Note: the PDK is modified. The flow below ran on ASAP7 with modified .lib files, in which the cells' delays, pin capacitances and power were randomly rescaled. The results are therefore not those of the original ASAP7. The other PDK files (.lef, .gds, wire RC) are unchanged.

**config.mk**
```make
export PLATFORM = asap7
export DESIGN_NAME = stream_demux2
export DESIGN_NICKNAME = d
export VERILOG_FILES = /design/src/rtl/stream_demux2.sv
export SDC_FILE = /design/constraint.sdc
export NUM_CORES = 1
export LEC_CHECK = 0
export BC_NLDM_LIB_FILES = /design/modified/asap7sc7p5t_AO_RVT_FF_nldm_211120.lib /design/modified/asap7sc7p5t_INVBUF_RVT_FF_nldm_220122.lib /design/modified/asap7sc7p5t_OA_RVT_FF_nldm_211120.lib /design/modified/asap7sc7p5t_SIMPLE_RVT_FF_nldm_211120.lib /design/modified/asap7sc7p5t_SEQ_RVT_FF_nldm_220123.lib
export BUFFER_PORTS_ARGS = -buffer_cell BUFx2_ASAP7_75t_R
export CORE_AREA = 1.2 1.2 22.5 17.4
export CORNER = BC
export CTS_CLUSTER_SIZE = 8
export DETAILED_ROUTE_END_ITERATION = 7
export DIE_AREA = 0 0 23.7 18.6
export PLACE_DENSITY = 0.46
export SLEW_MARGIN = 25
export SYNTH_ARGS = -nofsm -noshare
export SYNTH_HDL_FRONTEND = slang
export SYNTH_HIERARCHICAL = 1
export SYNTH_MINIMUM_KEEP_SIZE = 0
export SYNTH_SLANG_ARGS = --single-unit
```
**constraint.sdc**
```tcl
# times in ps, capacitances in fF
create_clock -name clk_i -period 480 [get_ports clk_i]
set_clock_uncertainty 5 [all_clocks]
set_input_delay 48 -clock clk_i [delete_from_list [all_inputs] [get_ports clk_i]]
set_output_delay 48 -clock clk_i [all_outputs]
set_load 0.5 [all_outputs]
```
**src/rtl/stream_demux2.sv**
```systemverilog
// stream_demux2: 1-to-2 valid/ready demultiplexer.
// Each output owns a FIFO so one stalled sink never blocks the other.

// Per-output FIFO; full/empty come from the count, never from pointers.
module stream_demux2_fifo #(
  parameter int WIDTH = 32,
  parameter int DEPTH = 2
) (
  input  logic                     clk_i,
  input  logic                     rst_i,
  input  logic                     push_i,
  input  logic [WIDTH-1:0]         data_i,
  output logic                     full_o,
  output logic                     valid_o,
  input  logic                     ready_i,
  output logic [WIDTH-1:0]         data_o,
  output logic [$clog2(DEPTH):0]   count_o
);

  localparam int PW = $clog2(DEPTH);
  localparam int CW = PW + 1;

  logic [WIDTH-1:0] mem [DEPTH];
  logic [PW-1:0]    wr_ptr;
  logic [PW-1:0]    rd_ptr;
  logic [CW-1:0]    count;
  logic             wr_en;
  logic             rd_en;

  assign full_o  = (count == CW'(DEPTH));
  assign valid_o = (count != '0);
  assign wr_en   = push_i && !full_o;
  assign rd_en   = valid_o && ready_i;
  assign data_o  = mem[rd_ptr];
  assign count_o = count;

  // Storage: cleared on reset so the head reads 0 when empty.
  always_ff @(posedge clk_i or posedge rst_i) begin
    if (rst_i) begin
      for (int i = 0; i < DEPTH; i++) begin
        mem[i] <= '0;
      end
    end else if (wr_en) begin
      mem[wr_ptr] <= data_i;
    end
  end

  // Pointers wrap naturally because DEPTH is a power of two.
  always_ff @(posedge clk_i or posedge rst_i) begin
    if (rst_i) begin
      wr_ptr <= '0;
      rd_ptr <= '0;
    end else begin
      if (wr_en) begin
        wr_ptr <= wr_ptr + PW'(1);
      end
      if (rd_en) begin
        rd_ptr <= rd_ptr + PW'(1);
      end
    end
  end

  // Occupancy: push and pop together leave it unchanged.
  always_ff @(posedge clk_i or posedge rst_i) begin
    if (rst_i) begin
      count <= '0;
    end else begin
      unique case ({wr_en, rd_en})
        2'b10:   count <= count + CW'(1);
        2'b01:   count <= count - CW'(1);
        default: count <= count;
      endcase
    end
  end

endmodule

module stream_demux2 #(
  parameter int WIDTH = 32,
  parameter int DEPTH = 2
) (
  input  logic                   clk_i,
  input  logic                   rst_i,
  input  logic                   s_valid_i,
  output logic                   s_ready_o,
  input  logic [WIDTH-1:0]       s_data_i,
  input  logic                   s_sel_i,
  output logic                   m0_valid_o,
  input  logic                   m0_ready_i,
  output logic [WIDTH-1:0]       m0_data_o,
  output logic                   m1_valid_o,
  input  logic                   m1_ready_i,
  output logic [WIDTH-1:0]       m1_data_o,
  output logic [$clog2(DEPTH):0] m0_count_o,
  output logic [$clog2(DEPTH):0] m1_count_o
);

  logic full0;
  logic full1;
  logic sel_full;
  logic push0;
  logic push1;

  // Steer the beat; ready depends only on sel and registered counts.
  always_comb begin
    sel_full = 1'b1;
    push0    = 1'b0;
    push1    = 1'b0;
    unique case (s_sel_i)
      1'b0: begin
        sel_full = full0;
        push0    = s_valid_i && !full0 && !rst_i;
      end
      1'b1: begin
        sel_full = full1;
        push1    = s_valid_i && !full1 && !rst_i;
      end
      default: begin
        sel_full = 1'b1;
      end
    endcase
  end

  assign s_ready_o = !rst_i && !sel_full;

  stream_demux2_fifo #(
    .WIDTH (WIDTH),
    .DEPTH (DEPTH)
  ) u_fifo0 (
    .clk_i   (clk_i),
    .rst_i   (rst_i),
    .push_i  (push0),
    .data_i  (s_data_i),
    .full_o  (full0),
    .valid_o (m0_valid_o),
    .ready_i (m0_ready_i),
    .data_o  (m0_data_o),
    .count_o (m0_count_o)
  );

  stream_demux2_fifo #(
    .WIDTH (WIDTH),
    .DEPTH (DEPTH)
  ) u_fifo1 (
    .clk_i   (clk_i),
    .rst_i   (rst_i),
    .push_i  (push1),
    .data_i  (s_data_i),
    .full_o  (full1),
    .valid_o (m1_valid_o),
    .ready_i (m1_ready_i),
    .data_o  (m1_data_o),
    .count_o (m1_count_o)
  );

endmodule

```
**asap7_excerpts/config.mk**
```make
# Some lines of asap7/config.mk
# The design's config.mk overrides what is set with ?=.
export DONT_USE_CELLS          = *x1p*_ASAP7* *xp*_ASAP7*
export DONT_USE_CELLS          += SDF* ICG*
export MIN_ROUTING_LAYER       ?= M2
export MIN_CLK_ROUTING_LAYER   ?= M4
export MAX_ROUTING_LAYER       ?= M7
```
**asap7_excerpts/tech.lef**
```lef
# Some lines of asap7/lef/asap7_tech_1x_201209.lef
LAYER M2
  TYPE ROUTING ;
  DIRECTION HORIZONTAL ;
  WIDTH 0.018 ;
  PITCH 0.045 0.036 ;
END M2
LAYER M3
  TYPE ROUTING ;
  DIRECTION VERTICAL ;
  PITCH 0.036 ;
  WIDTH 0.018 ;
END M3
LAYER M4
  TYPE ROUTING ;
  DIRECTION HORIZONTAL ;
  PITCH 0.048 ;
  WIDTH 0.024 ;
END M4
LAYER M5
  TYPE ROUTING ;
  DIRECTION VERTICAL ;
  PITCH 0.048 ;
  WIDTH 0.024 ;
END M5
LAYER M6
  TYPE ROUTING ;
  DIRECTION HORIZONTAL ;
  PITCH 0.064 ;
  WIDTH 0.032 ;
END M6
LAYER M7
  TYPE ROUTING ;
  DIRECTION VERTICAL ;
  PITCH 0.064 ;
  WIDTH 0.032 ;
  TYPE ROUTING ;
  DIRECTION VERTICAL ;
END M7
# Some lines of asap7/lef/asap7sc7p5t_28_R_1x_220121a.lef
SITE asap7sc7p5t
  CLASS CORE ;
  SIZE 0.054 BY 0.270 ;
END asap7sc7p5t
```
**asap7_excerpts/setRC.tcl**
```tcl
# Some lines of asap7/setRC.tcl
# kohm/um and fF/um, for estimates until the routed wires are extracted.
set_layer_rc -layer M2 -resistance 4.62311E-02 -capacitance 1.84542E-01
set_layer_rc -layer M3 -resistance 3.63251E-02 -capacitance 1.53955E-01
set_layer_rc -layer M4 -resistance 2.03083E-02 -capacitance 1.89434E-01
set_layer_rc -layer M5 -resistance 1.93005E-02 -capacitance 1.71593E-01
set_layer_rc -layer M6 -resistance 1.18619E-02 -capacitance 1.76146E-01
set_layer_rc -layer M7 -resistance 1.25311E-02 -capacitance 1.47030E-01
set_wire_rc -signal -resistance 3.23151E-02 -capacitance 1.73323E-01
set_wire_rc -clock -resistance 5.13971E-02 -capacitance 1.44549E-01
```
**asap7_excerpts/modified/cells.lib**
```liberty
/* modified .lib: these are not the original PDK's values */
/* An excerpt, not the whole library; the values are the modified ones that the flow read. It holds,
   for a selection of cell families, the type with the most total area after synthesis (run 1). It
   also covers part of the worst setup path after synthesis (run 1). Some of that path's arcs have
   their delay table, with only the index points near the path's slews and loads. Where several
   tables fit an arc's edges, the slowest sets its delay; tables that set no delay on this path are
   left out. Further tables are examples, with their first few index points only. All files have the
   units and conditions of the first. Everything else is left out. */
/* /design/modified/asap7sc7p5t_AO_RVT_FF_nldm_211120.lib (modified) */
library (asap7sc7p5t_AO_RVT_FF_nldm_211120) {
  delay_model : table_lookup;
  capacitive_load_unit (1,ff);
  leakage_power_unit : "1pW";
  time_unit : "1ps";
  voltage_unit : "1V";
  input_threshold_pct_fall : 50;
  input_threshold_pct_rise : 50;
  nom_voltage : 0.77;
  output_threshold_pct_fall : 50;
  output_threshold_pct_rise : 50;
  slew_lower_threshold_pct_fall : 10;
  slew_lower_threshold_pct_rise : 10;
  slew_upper_threshold_pct_fall : 90;
  slew_upper_threshold_pct_rise : 90;
  lu_table_template (delay_template_7x7_x1) {
    variable_1 : input_net_transition;
    variable_2 : total_output_net_capacitance;
  }
  cell (AO211x2_ASAP7_75t_R) {
    area : 0.23328;
    pin (Y) {
      direction : output;
      function : "(A1 * A2) + (B) + (C)";
      timing () {
        related_pin : "B";
        timing_sense : positive_unate;
        timing_type : combinational;
        when : "(A1 * !A2 * !C)";
        cell_fall (delay_template_7x7_x1) {
          index_1 ("10, 20, 40");
          index_2 ("1.44, 2.88, 5.76");
          values ( \
            "23.131, 26.3114, 31.6022", \
            "25.94, 29.1199, 34.4042", \
            "30.0602, 33.367, 38.7971" \
          );
        }
      }
    }
    pin (A1) {
      direction : input;
      capacitance : 0.979059;
    }
    pin (A2) {
      direction : input;
      capacitance : 0.92775;
    }
    pin (B) {
      direction : input;
      capacitance : 0.885708;
    }
    pin (C) {
      direction : input;
      capacitance : 0.925184;
    }
  }
  cell (AO21x1_ASAP7_75t_R) {
    area : 0.08748;
    leakage_power () {
      value : 55.7703;
    }
    pin (Y) {
      direction : output;
      function : "(A1 * A2) + (B)";
    }
    pin (A1) {
      direction : input;
      capacitance : 0.607608;
    }
    pin (A2) {
      direction : input;
      capacitance : 0.62149;
    }
    pin (B) {
      direction : input;
      capacitance : 0.621774;
    }
  }
}
/* /design/modified/asap7sc7p5t_INVBUF_RVT_FF_nldm_220122.lib (modified) */
library (asap7sc7p5t_INVBUF_RVT_FF_nldm_211120) {
  lu_table_template (delay_template_7x7_x1) {
    variable_1 : input_net_transition;
    variable_2 : total_output_net_capacitance;
  }
  cell (BUFx6f_ASAP7_75t_R) {
    area : 0.1458;
    leakage_power () {
      value : 198.307;
    }
    pin (Y) {
      direction : output;
      function : "A";
      timing () {
        related_pin : "A";
        timing_sense : positive_unate;
        timing_type : combinational;
        cell_fall (delay_template_7x7_x1) {
          index_1 ("10, 20, 40");
          index_2 ("5.76, 11.52");
          values ( \
            "22.3263, 26.4401", \
            "26.9462, 30.9846", \
            "33.6591, 37.8847" \
          );
        }
      }
    }
    pin (A) {
      direction : input;
      capacitance : 1.31983;
    }
  }
  cell (INVx1_ASAP7_75t_R) {
    area : 0.04374;
    leakage_power () {
      value : 31.3116;
    }
    pin (Y) {
      direction : output;
      function : "!A";
    }
    pin (A) {
      direction : input;
      capacitance : 0.690553;
    }
  }
  cell (INVx5_ASAP7_75t_R) {
    area : 0.10206;
    pin (Y) {
      direction : output;
      function : "!A";
      timing () {
        related_pin : "A";
        timing_sense : negative_unate;
        timing_type : combinational;
        cell_fall (delay_template_7x7_x1) {
          index_1 ("40, 80, 160");
          index_2 ("2.88, 5.76");
          values ( \
            "12.875, 17.9707", \
            "15.7484, 22.527", \
            "18.6525, 27.7424" \
          );
        }
      }
    }
    pin (A) {
      direction : input;
      capacitance : 3.2607;
    }
  }
}
/* /design/modified/asap7sc7p5t_OA_RVT_FF_nldm_211120.lib (modified) */
library (asap7sc7p5t_OA_RVT_FF_nldm_211120) {
  lu_table_template (delay_template_7x7_x1) {
    variable_1 : input_net_transition;
    variable_2 : total_output_net_capacitance;
  }
  power_lut_template (power_template_7x7_x1) {
    variable_1 : input_transition_time;
    variable_2 : total_output_net_capacitance;
  }
  cell (OA21x2_ASAP7_75t_R) {
    area : 0.10206;
    leakage_power () {
      value : 113.657;
    }
    pin (Y) {
      direction : output;
      function : "(A1 * B) + (A2 * B)";
      timing () {
        related_pin : "B";
        timing_sense : positive_unate;
        timing_type : combinational;
        when : "(A1 * !A2)";
        cell_rise (delay_template_7x7_x1) {
          index_1 ("10, 20");
          index_2 ("1.44, 2.88");
          values ( \
            "32.5635, 37.4072", \
            "35.97, 40.8069" \
          );
        }
      }
      internal_power () {
        related_pin : "B";
        when : "(!A1 * A2)";
        rise_power (power_template_7x7_x1) {
          index_1 ("5, 10");
          index_2 ("1.44, 2.88");
          values ( \
            "0.26532, 0.277598", \
            "0.25811, 0.269574" \
          );
        }
      }
    }
    pin (A1) {
      direction : input;
      capacitance : 0.643091;
    }
    pin (A2) {
      direction : input;
      capacitance : 0.67443;
    }
    pin (B) {
      direction : input;
      capacitance : 0.661774;
    }
  }
}
/* /design/modified/asap7sc7p5t_SIMPLE_RVT_FF_nldm_211120.lib (modified) */
library (asap7sc7p5t_SIMPLE_RVT_FF_nldm_250407) {
  lu_table_template (delay_template_7x7) {
    variable_1 : input_net_transition;
    variable_2 : total_output_net_capacitance;
  }
  power_lut_template (power_template_7x7) {
    variable_1 : input_transition_time;
    variable_2 : total_output_net_capacitance;
  }
  cell (AND2x2_ASAP7_75t_R) {
    area : 0.08748;
    cell_leakage_power : 75.8533;
    leakage_power () {
      value : 75.8533;
    }
    pin (Y) {
      direction : output;
      function : "(A * B)";
      timing () {
        related_pin : "A";
        timing_sense : positive_unate;
        timing_type : combinational;
        cell_fall (delay_template_7x7) {
          index_1 ("20, 40, 80");
          index_2 ("1.44, 2.88");
          values ( \
            "28.1383, 31.3438", \
            "35.6159, 38.9628", \
            "46.2068, 49.8331" \
          );
        }
      }
    }
    pin (A) {
      direction : input;
      capacitance : 0.554216;
    }
    pin (B) {
      direction : input;
      capacitance : 0.565471;
    }
  }
  cell (NAND2x1_ASAP7_75t_R) {
    area : 0.08748;
    cell_leakage_power : 49.6555;
    leakage_power () {
      value : 49.6555;
    }
    pin (Y) {
      direction : output;
      function : "(!A) + (!B)";
      timing () {
        related_pin : "B";
        timing_sense : negative_unate;
        timing_type : combinational;
        cell_rise (delay_template_7x7) {
          index_1 ("10, 20, 40");
          index_2 ("0.72, 1.44");
          values ( \
            "10.145, 12.8913", \
            "13.0601, 16.692", \
            "17.3286, 22.087" \
          );
        }
      }
      internal_power () {
        related_pin : "B";
        rise_power (power_template_7x7) {
          index_1 ("5, 10");
          index_2 ("0.72, 1.44");
          values ( \
            "0.251222, 0.274667", \
            "0.22913, 0.24947" \
          );
        }
      }
    }
    pin (A) {
      direction : input;
      capacitance : 0.863184;
    }
    pin (B) {
      direction : input;
      capacitance : 0.86444;
    }
  }
  cell (OR2x2_ASAP7_75t_R) {
    area : 0.08748;
    cell_leakage_power : 83.3032;
    leakage_power () {
      value : 83.3032;
    }
    pin (Y) {
      direction : output;
      function : "(A) + (B)";
      timing () {
        related_pin : "A";
        timing_sense : positive_unate;
        timing_type : combinational;
        cell_rise (delay_template_7x7) {
          index_1 ("5, 10");
          index_2 ("1.44, 2.88");
          values ( \
            "25.9963, 30.283", \
            "28.8368, 33.1124" \
          );
        }
      }
    }
    pin (A) {
      direction : input;
      capacitance : 0.545413;
    }
    pin (B) {
      direction : input;
      capacitance : 0.54344;
    }
  }
  cell (TIEHIx1_ASAP7_75t_R) {
    area : 0.04374;
    cell_leakage_power : 0.622689;
    leakage_power () {
      value : 0.622689;
    }
    pin (H) {
      direction : output;
      function : "1";
    }
  }
  cell (XNOR2x2_ASAP7_75t_R) {
    area : 0.16038;
    cell_leakage_power : 86.4444;
    leakage_power () {
      value : 86.4444;
    }
    pin (Y) {
      direction : output;
      function : "(A * B) + (!A * !B)";
      timing () {
        related_pin : "A";
        timing_sense : non_unate;
        timing_type : combinational;
        cell_rise (delay_template_7x7) {
          index_1 ("5, 10, 20");
          index_2 ("1.44, 2.88");
          values ( \
            "36.2868, 40.2547", \
            "38.3087, 42.2861", \
            "41.8476, 45.8199" \
          );
        }
      }
    }
    pin (A) {
      direction : input;
      capacitance : 1.09306;
    }
    pin (B) {
      direction : input;
      capacitance : 1.02448;
    }
  }
}
/* /design/modified/asap7sc7p5t_SEQ_RVT_FF_nldm_220123.lib (modified) */
library (asap7sc7p5t_SEQ_RVT_FF_nldm_220123) {
  lu_table_template (delay_template_7x7) {
    variable_1 : input_net_transition;
    variable_2 : total_output_net_capacitance;
  }
  power_lut_template (passive_power_template_7x1) {
    variable_1 : input_transition_time;
  }
  cell (DFFASRHQNx1_ASAP7_75t_R) {
    area : 0.37908;
    leakage_power () {
      value : 200.205;
    }
    pin (QN) {
      direction : output;
      function : "IQN";
      timing () {
        related_pin : "CLK";
        timing_sense : non_unate;
        timing_type : rising_edge;
        cell_rise (delay_template_7x7) {
          index_1 ("5, 10, 20");
          index_2 ("1.44, 2.88, 5.76, 11.52");
          values ( \
            "52.6185, 60.197, 72.7784, 94.1803", \
            "54.6013, 62.1834, 74.7622, 96.2122", \
            "58.122, 65.7034, 78.2861, 99.7281" \
          );
        }
      }
    }
    pin (CLK) {
      direction : input;
      capacitance : 0.352206;
      internal_power () {
        when : "(!D * !RESETN * !SETN * !QN)";
        rise_power (passive_power_template_7x1) {
          index_1 ("5, 10, 20");
          values ( \
            "0.551925, 0.543939, 0.536204" \
          );
        }
      }
    }
    pin (D) {
      direction : input;
      capacitance : 0.4364;
    }
    pin (RESETN) {
      direction : input;
      capacitance : 0.562036;
    }
    pin (SETN) {
      direction : input;
      capacitance : 0.815122;
    }
    ff (IQN,IQNN) {
      clear : "!SETN";
      clocked_on : "CLK";
      next_state : "!D";
      preset : "!RESETN";
    }
  }
}
```
Results with the modified .lib:
Word-level counts from Yosys, hierarchy flattened
Index checks and enable logic that the tools add are counted.
{ "word_totals": {"register_bits": 136, "latchBits": 0, "ram_bits": 0, "romBits": 0, "input_bits": 38, "wordCells": 71, "n_memories": 0} }
{ "op_classes": {"add_sub_neg": 8, "multipliers": 0, "n_div": 0, "magnitude_cmp": 6, "n_eq_ne": 6, "n_shift": 0, "n_mux": 17, "bitwise": 5, "n_reduce_logical": 19} }
{ "op_table": {"columns": ["cell", "count"], "rows": [
  ["$mux 32", 8],
  ["$bwmux 64", 2],
  ["$demux 32 s1", 2],
  ["$logic_and 1x1->1", 11],
  ["$eq 2x2->1 const B", 4],
  ["$ge 2x2->1 const B", 4],
  ["$not 1->2", 4],
  ["$pmux 2 s2", 2],
  ["$reduce_bool 2->1", 4],
  ["$add 1x1->1 const B", 4],
  ["$add 2x1->2 const B", 2],
  ["$eq 2x1->1 const B", 2],
  ["$logic_not 1->1", 4],
  ["$lt 2x1->1 const B", 2],
  ["$sub 2x1->2 const B", 2],
  ["$mux 1", 2],
  ["$pmux 1 s2", 1],
  ["$not 1->1", 1]
]} }

Depth between registers and ports, before layout
Gate-level depths: netlist (run 1).
{ "depth": {"ltp_word": 8, "ltp_mapped": 10, "mapped_depth_nobuf": 8} }

Modules after synthesis
Netlist (run 1), hierarchy kept.
{ "by_module_without_submodules": {"columns": ["mod", "instances", "cells_each", "area_per_inst_um2", "seq_area_each_um2"], "rows": [
  ["stream_demux2_fifo", 2, 338, 50.155, 25.777],
  ["stream_demux2", 1, 8, 0.598, 0.000]
]} }

Least setup slack after synthesis (run 1)
No wires, ideal clock.
{ "synth_path": {"path_type": "flip-flop to flip-flop", "from": "reg u_fifo0.count[1], in the netlist u_fifo0/count_o[1]", "to": "reg u_fifo0/mem[10] (netlist bit)", "setup_time_ps": 19.6, "t_arrival_ps": 320.8, "required_ps": 455.4, "slack_ps": 134.6, "path_stages_with_launch": 11, "n_path_buf": 2, "cell_sequence": "DFFASRHQNx1 -> INVx5 -> AND2x2 -> INVx1 -> AND4x1 -> INVx2 -> AO211x2 -> BUFx6f -> BUFx6f -> NAND2x1 -> OA21x2"} }
{ "synth_via": {"elab_chain_len": 6} }
{ "synth_rtl": {"columns": ["element", "line_no", "rtl"], "rows": [
  ["start, declared", "26", "logic [CW-1:0] count;"],
  ["start signal, assigned", "69", "2'b10: count <= count + CW'(1);"],
  ["start signal, assigned", "70", "2'b01: count <= count - CW'(1);"],
  ["start signal, assigned", "71", "default: count <= count;"],
  ["$eq 2x2->1", "30", "assign full_o = (count == CW'(DEPTH));"],
  ["net full0", "98", "logic full0;"],
  ["$logic_not 1->1", "112", "push0 = s_valid_i && !full0 && !rst_i;"],
  ["$logic_and 1x1->1 (2 in series)", "112", null],
  ["$mux 1", "109", "unique case (s_sel_i)"],
  ["net push0", "101", "logic push0;"],
  ["$logic_and 1x1->1", "32", "assign wr_en = push_i && !full_o;"],
  ["end signal, assigned by index", "44", "mem[wr_ptr] <= data_i;"],
  ["end, declared", "23", "logic [WIDTH-1:0] mem [DEPTH];"]
]} }
The timed path passes the listed nets, and every way through them passes these cells.
A chain may end at the register's enable or synchronous reset.

Worst setup path in the final report (run 1)
{ "layout_path": {"from": "reg u_fifo0.rd_ptr", "to": "out m0_data_o[16]"} }
{ "layout_via": {"elab_chain_len": 4} }
{ "layout_rtl": {"columns": ["element", "line_no", "rtl"], "rows": [
  ["start, declared", "25", "logic [PW-1:0] rd_ptr;"],
  ["start signal, assigned", "58", "rd_ptr <= rd_ptr + PW'(1);"],
  ["$not 1->2 (not written as such)", "34", "assign data_o = mem[rd_ptr];"],
  ["$mux 32 (not written as such) (3 in series)", "34", null],
  ["end, declared", "90", "output logic [WIDTH-1:0] m0_data_o,"]
]} }
No other way between the ends. The select of a mux whose other input is x is not followed.

Use of the excerpt's cells after synthesis (run 1)
{ "synth_cells_by_type": {"columns": ["cell", "count", "area_um2"], "rows": [
  ["DFFASRHQNx1", 136, 51.555],
  ["OA21x2", 192, 19.596],
  ["NAND2x1", 197, 17.234],
  ["INVx1", 74, 3.237],
  ["BUFx6f", 22, 3.208],
  ["AO21x1", 10, 0.875],
  ["AND2x2", 6, 0.525],
  ["AO211x2", 2, 0.467],
  ["XNOR2x2", 2, 0.321],
  ["INVx5", 2, 0.204],
  ["OR2x2", 2, 0.175],
  ["TIEHIx1", 2, 0.087],
  ["other types (11)", 37, 3.426],
  ["total", 684, 100.908]
]} }

Slew, load and delay along the worst setup path after synthesis (run 1)
No wires, ideal clock.
{ "synth_path_start": {"path_type": "flip-flop to flip-flop", "launch_clk_at_ps": 0.0} }
{ "synth_path_arcs": {"columns": ["cell", "arc", "edges", "input_slew_ps", "load_cap_fF", "arc_delay_ps", "out_arrival_ps"], "rows": [
  ["DFFASRHQNx1", "CLK to QN", "rise to rise", 0.0, 5.32, 68.9, 68.9],
  ["INVx5", "A to Y", "rise to fall", 53.7, 4.27, 16.6, 85.5],
  ["AND2x2", "A to Y", "fall to fall", 22.2, 1.24, 28.5, 114.0],
  ["INVx1", "A to Y", "fall to rise", 10.1, 1.19, 12.6, 126.6],
  ["AND4x1", "B to Y", "rise to rise", 15.7, 3.99, 47.3, 174.0],
  ["INVx2", "A to Y", "rise to fall", 41.6, 3.22, 21.1, 195.1],
  ["AO211x2", "B to Y", "fall to fall", 26.2, 1.32, 26.9, 222.0],
  ["BUFx6f", "A to Y", "fall to fall", 10.3, 11.36, 26.5, 248.5],
  ["BUFx6f", "A to Y", "fall to fall", 19.4, 8.64, 28.7, 277.2],
  ["NAND2x1", "B to Y", "fall to rise", 16.4, 0.66, 11.8, 289.0],
  ["OA21x2", "B to Y", "rise to rise", 17.7, 0.44, 31.8, 320.8]
]} }
{ "synth_capture": {"t_arrival_ps": 320.8, "required_ps": 455.4, "slack_ps": 134.6} }

Results with the modified .lib:
==> metrics, run 1 <==
Sw Pwr=0.000660 W; M3 routed WL=957 um; Power Density=22900 nW/um2; Pre-Repair DR Iteration Count=2; simple-gate share of the synthesized area=0.183; Worst Max-Slew Pin Slew=191 ps; # IOs=109; Max Slew Vio Count=0; power share of the sequential group=0.482; VDD IR-drop max=4.80 mV; via count=6755; Sum Neg Setup Slack=0 ps; core area=338 um2; Worst-Skew Late Latency=96 ps; die area=441 um2; DRC=0; RSZ-0062 raised after global routing=no; Rows=59; critical path arrival=368 ps; largest net degree at the start of global routing=65; clock root buffer=BUFx4; status=finished, final reports clean; M2 wire length=1040 um; global-route wire length before repair=3410 um; Seq/Total Area, Yosys=0.511; Final ANT Viol Nets=0; Int Pwr=0.00219 W; post-DP HPWL=1460 um; critical path required time=427 ps; critical path endpoint category=output pin; CTS buffer count=17; clock share of power=0.147; clock sinks=136; Rel. slew slack=0.402; post-synthesis compound-gate area fraction=0.213; LEAKAGE=56.1 nW; Mapped Area=101 um2; clk slew on worst S/H paths=17 ps; Post-Route WL=2200 um; WS Path Type=reg2out; cts repair resizes=0; H-tree levels=4; Worst Setup Slack, final=59.1 ps; setup bufs post-CTS=0; yosys warns=34; DIE HEIGHT=18.6 um; Iteration-0 DRC Markers=85; Buffers on Ports=108; Register Area=51.6 um2; CP Launch Type=flip-flop; pre-CTS setup slack=85.9 ps; Final #Nets=1022; Yosys reg bits=136; hold buffers post-CTS=57; overall routing resource usage=0.0619; maximum clock path buffer count=2; M4 WL=135 um; instance count of the mapped netlist=684; Layout Area Growth over Synthesis=23.4%; Remaining Overflow, GRT=0; number of global-route vias before repair=6203; MaxCap Viol Count=0; Post-Layout Cell Count=1115; combinational share of power=0.371; Setup-failing EPs final=0; Starting Density=0.298; die width=23.7 um; fin crit period=421 ps; routed len/inst=1.97 um; TritonCTS clock tree=built; post-synthesis xor/xnor area fraction=0.00636; Hold Path Class=in2reg; Via density=6.06; Final Cycle Share=0.877; share of cells above drive strength 1=0.441; Hold Violations, Final=0; Adder-Cell Fraction of Synth Area=0; Sw Ratio=0.232; main combinational cell family by area after synthesis=compound AO/OA/AOI/OAI gates; # fillers=1741; Placer Congestion=0.513; synthesized area per cell=0.148 um2; multi-input logic area=40.7 um2; crit-path max FO=26; Synth cell types=23; Core Util, Final=0.368; Placed Instances=1015; Peak Freq=2380 MHz; ANT cells=0
-- through the flow --
step	total power, W	cell area (um2)	hold WS [ps]
after floorplan	0.00220	107	57.8
after global placement	0.00245	115	65.1
after detailed placement	0.00245	115	65.1
after CTS	0.00288	124	0.223
after global routing	0.00295	125	0.102
final	0.00285	125	3.99
-- power groups by stage --
stage	Combinational (W)	Sequential, W	Clock, W
floorplan	0.000826	0.00137	0
global placement	0.00105	0.00140	0
detailed placement	0.00106	0.00140	0
CTS	0.00107	0.00138	0.000428
global route	0.00112	0.00139	0.000442
finish	0.00106	0.00137	0.000419
-- registers in the layout, indices dropped and copies added (netlist names) --
name / count
u_fifo1/wr_ptr: 1
u_fifo1/count_o: 2
u_fifo0/mem: 64
u_fifo1/rd_ptr: 1
u_fifo0/wr_ptr: 1
u_fifo1/mem: 64
u_fifo0/count_o: 2
u_fifo0/rd_ptr: 1
-- metal layers --
metal / vias up / track usage / share of wire
M1: 2625 / - / -
M2: 3831 / 0.156 / 0.47
M3: 220 / 0.109 / 0.44
M4: 79 / 0.0259 / 0.061
M5: 0 / 0.0149 / 0.030
M6: 0 / 0 / 0
M7: - / 0 / 0
-- area by class of cell --
class | instances | share of cell area
Clock buffer | 24 | 0.0332
Clock inverter | 8 | 0.00410
Inverter | 78 | 0.0288
Multi-Input combinational cell | 424 | 0.327
Sequential cell | 136 | 0.414
Tap cell | 118 | 0.0276
Tie cell | 136 | 0.0478
Timing Repair Buffer | 191 | 0.118
-- cell families (layout without fill, tap and decap cells) --
logic type	Yosys count	count (layout)
AO/OA/AOI/OAI	209	209
XOR/XNOR	4	4
buffers and inverters	122	301
flip-flops	136	136
other	2	136
AND/OR/NAND/NOR	211	211
-- worst paths after layout --
path	slack [ps]	startpoint	cells past startpoint	end
worst max register to register	77	u_fifo1/count_o[1]	9	u_fifo1/mem[13]
worst max-delay path	59	u_fifo0/rd_ptr	4	m0_data_o[16]
worst min-delay path	4	s_data_i[18]	3	u_fifo0/mem[50]
min in group asynchronous	7	rst_i	3	u_fifo1/count_o[1]
max in group asynchronous	330	rst_i	4	u_fifo0/mem[48]
worst min register to register	66	u_fifo0/mem[52]	2	u_fifo0/mem[52]
-- Yosys cell counts --
cell         count  share of area
NAND2x1        197           0.17
OA21x2         192           0.19
DFFASRHQNx1    136           0.51
INVx1           74          0.032
BUFx6f          22          0.032
BUFx2           14          0.010
AO21x1          10         0.0087
AND2x2           6         0.0052
BUFx3            4         0.0035
BUFx4f           4         0.0046
OA211x2          3         0.0035
AND3x1           2         0.0017
AO211x2          2         0.0046
INVx2            2         0.0012
INVx5            2         0.0020
OAI21x1          2         0.0023
OR2x2            2         0.0017
OR3x1            2         0.0017
TIEHIx1          2        0.00087
XNOR2x2          2         0.0032
XOR2x2           2         0.0032
AND4x1           1         0.0010
AND4x2           1         0.0012
-- layout by cell type, fill, tap and decap left out --
cell type	n
AND3x1	2
DFFASRHQNx1	136
AND4x2	1
INVx3	4
AO21x1	8
XOR2x2	2
OAI21x1	2
BUFx4	1
BUFx3	6
BUFx2	177
BUFx6f	9
BUFx10	16
AO211x2	2
OA211x2	3
XNOR2x2	2
BUFx4f	6
AND2x2	6
OR2x2	2
OR3x1	2
INVx5	2
TIEHIx1	136
INVx2	7
NAND2x1	197
OA21x2	192
AND4x1	1
INVx1	73
AO21x2	2
-- worst max-delay path, cell delays in order (launching register included) --
cell and delay (ps):
DFFASRHQNx1 113, BUFx6f 58, NAND2x1 26, OA21x2 35, BUFx2 22
(Power assumes the default switching activity.)
==> inputs of run 2 (changes only) <==
--- a/config.mk
+++ b/config.mk
@@ -5,14 +5,15 @@
 export SDC_FILE = /design/constraint.sdc
 export NUM_CORES = 1
 export LEC_CHECK = 0
+export ABC_AREA = 1
 export BC_NLDM_LIB_FILES = /design/modified/asap7sc7p5t_AO_RVT_FF_nldm_211120.lib /design/modified/asap7sc7p5t_INVBUF_RVT_FF_nldm_220122.lib /design/modified/asap7sc7p5t_OA_RVT_FF_nldm_211120.lib /design/modified/asap7sc7p5t_SIMPLE_RVT_FF_nldm_211120.lib /design/modified/asap7sc7p5t_SEQ_RVT_FF_nldm_220123.lib
 export BUFFER_PORTS_ARGS = -buffer_cell BUFx2_ASAP7_75t_R
-export CORE_AREA = 1.2 1.2 22.5 17.4
+export CORE_AREA = 1.2 1.2 26 20
 export CORNER = BC
 export CTS_CLUSTER_SIZE = 8
 export DETAILED_ROUTE_END_ITERATION = 7
-export DIE_AREA = 0 0 23.7 18.6
-export PLACE_DENSITY = 0.46
+export DIE_AREA = 0 0 27.2 21.2
+export PLACE_DENSITY = 0.45
 export SLEW_MARGIN = 25
 export SYNTH_ARGS = -nofsm -noshare
 export SYNTH_HDL_FRONTEND = slang
Results with the modified .lib:
==> metrics, run 2 <==
Sw Pwr=0.000967 W (+46%); Post-Route WL=2940 um (+34%); Final #Nets=1190 (+16%); H-tree levels=4 (unchanged); largest cells by area after synthesis=DFFASRHQNx1 38%, NAND3x2 14%, NAND2x1 12%; TritonCTS clock tree=built; Setup-failing EPs final=0 (unchanged); crit-path max FO=37 (+42%); clock share of power=0.178 (+0.031); share of cells above drive strength 1=0.295 (-0.146); clock sinks=136 (unchanged); power share of the sequential group=0.414 (-0.068); combinational share of power=0.408 (+0.037); Yosys reg bits=136 (unchanged); Rows=69 (+17%); cts repair resizes=0 (unchanged); Main synth FF type=DFFASRHQNx1; Rel. slew slack=0.424 (+0.0216); LEAKAGE=65.3 nW (+16%); instance count of the mapped netlist=894 (+31%); most frequent cells in the layout=195 x NAND2x1, 151 x BUFx2, 139 x INVx1, 136 x DFFASRHQNx1, 136 x TIEHIx1; die width=27.2 um (+15%); Pre-Repair DR Iteration Count=3 (+1); Int Pwr=0.00214 W (-2.2%); Hold Path Class=in2reg; Synth cell types=22 (-4.3%); Yosys top cell by area=DFFASRHQNx1; Worst-Skew Late Latency=91 ps (-4 ps); setup bufs post-CTS=0 (unchanged); Layout Area Growth over Synthesis=15.8%; CP Launch Type=flip-flop; critical path required time=556 ps (+129 ps); DRC=0 (unchanged); via count=7970 (+18%); commonest non-fill, non-tap cell in the layout=NAND2x1; most instantiated cells after synthesis=195 x NAND2x1, 138 x INVx1, 136 x DFFASRHQNx1; die area=577 um2 (+31%); global-route wire length before repair=4450 um (+31%); Sum Neg Setup Slack=0 ps (unchanged); overall routing resource usage=0.0638 (+0.00191); routed len/inst=2.26 um (+15%); synthesized area per cell=0.153 um2 (+3.6%); Peak Freq=2470 MHz (+3.8%); Placer Congestion=0.524 (+2.2%); async set-or-reset flop fraction in the synthesized netlist=1.00 (unchanged); Mapped Area=137 um2 (+35%); Regs by FF count=u_fifo0/mem x64, u_fifo1/mem x64; critical path arrival=481 ps (+113 ps); status=finished, final reports clean; maximum clock path buffer count=2 (unchanged); Iteration-0 DRC Markers=131 (+54%); Max Slew Vio Count=0 (unchanged); DIE HEIGHT=21.2 um (+14%); post-DP HPWL=1940 um (+33%); Seq/Total Area, Yosys=0.377 (-0.134); Power Total=0.00311 W (+9.0%); Worst Max-Slew Pin Slew=184 ps (-6.90 ps); Remaining Overflow, GRT=0 (unchanged); fin crit period=405 ps (-15.6 ps); Starting Density=0.297 (-0.00198); CTS buffer count=17 (unchanged); Hold Violations, Final=0 (unchanged); Power Density=19600 nW/um2 (-14%); clock root buffer=BUFx8; Sw Ratio=0.311 (+0.0793); largest net degree at the start of global routing=57 (-12%); critical path endpoint category=flip-flop; clk slew on worst S/H paths=13 ps (-4 ps); number of global-route vias before repair=7454 (+20%); Buffers on Ports=108 (unchanged); MaxCap Viol Count=0 (unchanged); ANT cells=0 (unchanged); Final ANT Viol Nets=0 (unchanged); RSZ-0062 raised after global routing=no; WS Path Type=reg2reg; core area=461 um2 (+36%); Final Cycle Share=0.844 (-0.0325); Synth top area share=0.377 (-0.134); Via density=6.13 (+1.2%); # IOs=109 (unchanged); top-count cell post-synth=NAND2x1; yosys warns=34 (unchanged); VDD IR-drop max=4.30 mV (-10%)
## run 2: metal layers
layer / routed length (um) / global-route usage / up-vias
M3: 1320 / 0.112 / 291
M2: 1370 / 0.165 / 4583
M4: 170 / 0.0227 / 85
M6: 0 / 0 / 0
M1: - / - / 3011
M5: 78 / 0.0151 / 0
M7: 0 / 0 / -
## run 2: kinds of logic after synthesis
| kind of cell | Yosys count | synth area share |
|---|---|---|
| compound gates | 73 | 0.0495 |
| xor+xnor | 4 | 0.00491 |
| buf+inv | 204 | 0.0971 |
| flops | 136 | 0.377 |
| other cells | 2 | 0.000640 |
| simple gates | 475 | 0.470 |
## run 2: worst paths after layout
kind                                         start            endpoint  slack [ps]  cells past startpoint
worst min register to register     u_fifo1/mem[36]     u_fifo1/mem[36]          62                      3
worst max register to register  u_fifo1/count_o[1]      u_fifo1/mem[7]          75                     11
worst min-delay path                    m1_ready_i  u_fifo1/count_o[0]          10                      4
max in group asynchronous                    rst_i     u_fifo1/mem[41]         314                      4
worst max-delay path            u_fifo1/count_o[1]      u_fifo1/mem[7]          75                     11
min in group asynchronous                    rst_i     u_fifo0/mem[46]          22                      4
## run 2: timing repair
| action | CTS | global route |
|---|---|---|
| hold buffers | 37 | 0 |
| endpoints found under the hold margin | 144 | 0 |
| setup endpoints to repair | 0 | 0 |
## run 2: power by group through the flow
stage          Combinational (W)  Clock, W  Sequential, W
2_1_floorplan           0.000990         0        0.00129
3_3_place_gp             0.00128         0        0.00131
3_5_place_dp             0.00128         0        0.00131
4_1_cts                  0.00129  0.000566        0.00129
5_1_grt                  0.00135  0.000580        0.00130
6_report                 0.00127  0.000552        0.00129
## run 2: critical path, stage by stage (launching register included)
cell and delay, ps:
DFFASRHQNx1 76, INVx4 25, NAND2x2 20, INVx1 27, INVx2 11, NAND2x1 25, NOR2x2 38, INVx2 18
AOI21x1 17, BUFx6f 58, NAND3x1 43, NAND2x2 10
## run 2: area by class of cell
type	count	area, um2
fillers	2215	303
repair buffers	161	12.2
multi-input cells	552	71.7
clock inverters	6	0.306
tie cells	136	5.95
well taps	138	4.02
inverters	148	6.77
clock buffers	23	5.74
flip-flops and latches	136	51.6
## run 2: stage by stage
step           instances  cell area [um2]  utilization  worst slack, ps  hold WS (ps)
6_report            1300              158        0.343             74.7          10.2
5_1_grt             1300              158        0.343             54.3          8.68
4_1_cts             1300              158        0.343             78.0          3.87
3_5_place_dp        1234              150        0.324             82.1          61.9
3_3_place_gp        1234              150        0.324             85.1          62.3
2_1_floorplan       1028              142            -              125          48.0
==> inputs of run 3 (changes only) <==
--- a/config.mk
+++ b/config.mk
@@ -13,7 +13,7 @@
 export CTS_CLUSTER_SIZE = 8
 export DETAILED_ROUTE_END_ITERATION = 7
 export DIE_AREA = 0 0 27.2 21.2
-export PLACE_DENSITY = 0.45
+export PLACE_DENSITY = 0.47
 export SLEW_MARGIN = 25
 export SYNTH_ARGS = -nofsm -noshare
 export SYNTH_HDL_FRONTEND = slang
==> constraint.sdc (replaced) <==
# times in ps, capacitances in fF
create_clock -name clk_i -period 371 [get_ports clk_i]
set_clock_uncertainty 5 [all_clocks]
set_input_delay 37.1 -clock clk_i [delete_from_list [all_inputs] [get_ports clk_i]]
set_output_delay 37.1 -clock clk_i [all_outputs]
set_load 0.5 [all_outputs]
Results with the modified .lib:
==> metrics, run 3 (synthesized netlist as in run 2, its figures left out) <==
origin of the worst setup path=u_fifo0/count_o[1]; Regs by FF count=u_fifo0/mem x64, u_fifo1/mem x64; cell with the most instances on the worst path=NAND2x2; WS Path Type=reg2reg; Worst-Skew Late Latency=91 ps (about the same); TritonCTS clock tree=built; VDD IR-drop max=5.40 mV (+26%); RR Endpoint=u_fifo0/mem[7]; Post-Route WL=2970 um (+0.95%); R2R setup slack=14 ps (-60 ps); Final ANT Viol Nets=0 (unchanged); Sum Neg Setup Slack=0 ps (unchanged); critical path arrival=422 ps (-59 ps); Worst Max-Slew Pin Slew=191 ps (+6.35 ps); Placed Instances=1254 (+1.6%); Via density=6.09 (-0.62%); number of global-route vias before repair=7893 (+5.9%); Crit path depth=11 (unchanged); cell family with most CP delay=buffers and inverters; Pre-Repair DR Iteration Count=4 (+1); largest net degree at the start of global routing=53 (-7.0%); dpl cell area=152 um2 (+1.8%); global-route wire length before repair=4570 um (+2.6%); Final Cycle Share=0.961 (+0.117); Buffers on Ports=108 (unchanged); via count=8353 (+4.8%); clock root buffer=BUFx8; Hold Violations, Final=0 (unchanged); Post-Layout Cell Count=1371 (+5.5%); M2 wire length=1390 um (+1.3%); crit-path max FO=29 (-22%); post-DP HPWL=1960 um (+1.0%); R2R Path Start=u_fifo0/count_o[1]; M3 GRT Util=0.115 (+0.00317); DIE HEIGHT=21.2 um (unchanged); Setup-failing EPs final=0 (unchanged); LEAKAGE=70.7 nW (+8.3%); clk slew on worst S/H paths=14 ps (about the same); fin crit period=357 ps (-48.7 ps); MaxCap Viol Count=0 (unchanged); Iteration-0 DRC Markers=181 (+38%); status=finished, final reports clean; Min Hold Slack=2.32 ps (-7.90 ps); crit-path max cell delay=66 ps (-10 ps); Final #Nets=1258 (+5.7%); M3 routed WL=1350 um (+2.1%); Worst Reg-to-Reg Cells=11 (unchanged); M2 GRT Util=0.167 (+0.00227); Layout Area Growth over Synthesis=21.2%; M4 WL=168 um (-1.2%); CP max stage cell=DFFASRHQNx1; CP bufs+invs=5 (unchanged); Core Util, Final=0.359 (+0.0160); Max Slew Vio Count=0 (unchanged); CTS buffer count=17 (unchanged); RSZ-0062 raised after global routing=no; M4 usage=0.0210 (-0.00167); critical path endpoint category=flip-flop; DRC=0 (unchanged); die width=27.2 um (unchanged); H-tree levels=4 (unchanged); clock sinks=136 (unchanged); share of cells above drive strength 1=0.340 (+0.0446); most frequent cells in the layout=195 x NAND2x1, 186 x BUFx2, 139 x INVx1, 136 x DFFASRHQNx1, 136 x TIEHIx1; worst-path cell chain=INVx4 -> NAND2x2 -> INVx1 -> INVx2 -> NAND2x2 -> NOR2x2 -> INVx2 -> AOI21x1 -> BUFx10 -> NAND3x1 -> NAND2x2; Remaining Overflow, GRT=0 (unchanged); routed len/inst=2.16 um (-4.3%); gr busiest metal=M2; ANT cells=0 (unchanged); Worst setup endpoint=u_fifo0/mem[7]; overall routing resource usage=0.0645 (+0.000679); Rows=69 (unchanged); maximum clock path buffer count=2 (unchanged); CP Launch Type=flip-flop; die area=577 um2 (unchanged); Placer Congestion=0.539 (+2.9%); Starting Density=0.297 (unchanged); Peak Freq=2800 MHz (+14%); Rel. slew slack=0.404 (-0.0198); Hold Path Class=in2async; Power Density=24500 nW/um2 (+25%); critical path required time=436 ps (-120 ps); Finished Cell Area=166 um2 (+4.7%); # IOs=109 (unchanged); core area=461 um2 (unchanged); commonest non-fill, non-tap cell in the layout=NAND2x1
## run 3: worst min path at each step
stage                       to             from  depth (start not counted)
2_1_floorplan   u_fifo0/mem[0]      s_data_i[0]                          2
3_3_place_gp   u_fifo0/mem[34]  u_fifo0/mem[34]                          3
3_5_place_dp   u_fifo1/mem[37]  u_fifo1/mem[37]                          3
4_1_cts        u_fifo1/mem[36]      s_data_i[4]                          4
5_1_grt         u_fifo1/mem[3]      s_data_i[3]                          4
6_report       u_fifo1/mem[30]            rst_i                          3
## run 3: stage by stage
stage | setup WS (ps) | power [W]
3_3_place_gp | 14.1 | 0.00335
5_1_grt | 0.267 | 0.00422
3_5_place_dp | 10.1 | 0.00335
4_1_cts | 4.23 | 0.00409
2_1_floorplan | 16.2 | 0.00296
6_report | 14.4 | 0.00406
## run 3: worst min-delay path, cell delays in order
cell and delay, ps:
BUFx2 15, BUFx2 28, INVx2 57
## run 3: metal layers
metal,share of wire,vias up
M1,-,3149
M2,0.47,4823
M3,0.45,307
M4,0.057,74
M5,0.021,0
M6,0,0
M7,0,-
## run 3: final cells by class
cell class	count	area, um2
multi-input combinational	552	72.4
clock buffer	18	5.38
timing repair buffer	229	18.7
inverter	148	6.78
clock inverter	14	0.831
tie	136	5.95
fill	2230	295
sequential	136	51.6
tap	138	4.02
## run 3: timing repair
| action | CTS | global route |
|---|---|---|
| setup buffers | 0 | 8 |
| hold endpoints to repair | 198 | 0 |
| gates resized for setup | 0 | 10 |
| hold buffers | 77 | 0 |
| setup endpoints to repair | 0 | 97 |
## run 3: power breakdown
part	switching, W	total (W)	internal (W)
combinational	0.000910	0.00167	0.000759
sequential	0.000151	0.00167	0.00152
clock	0.000232	0.000722	0.000490
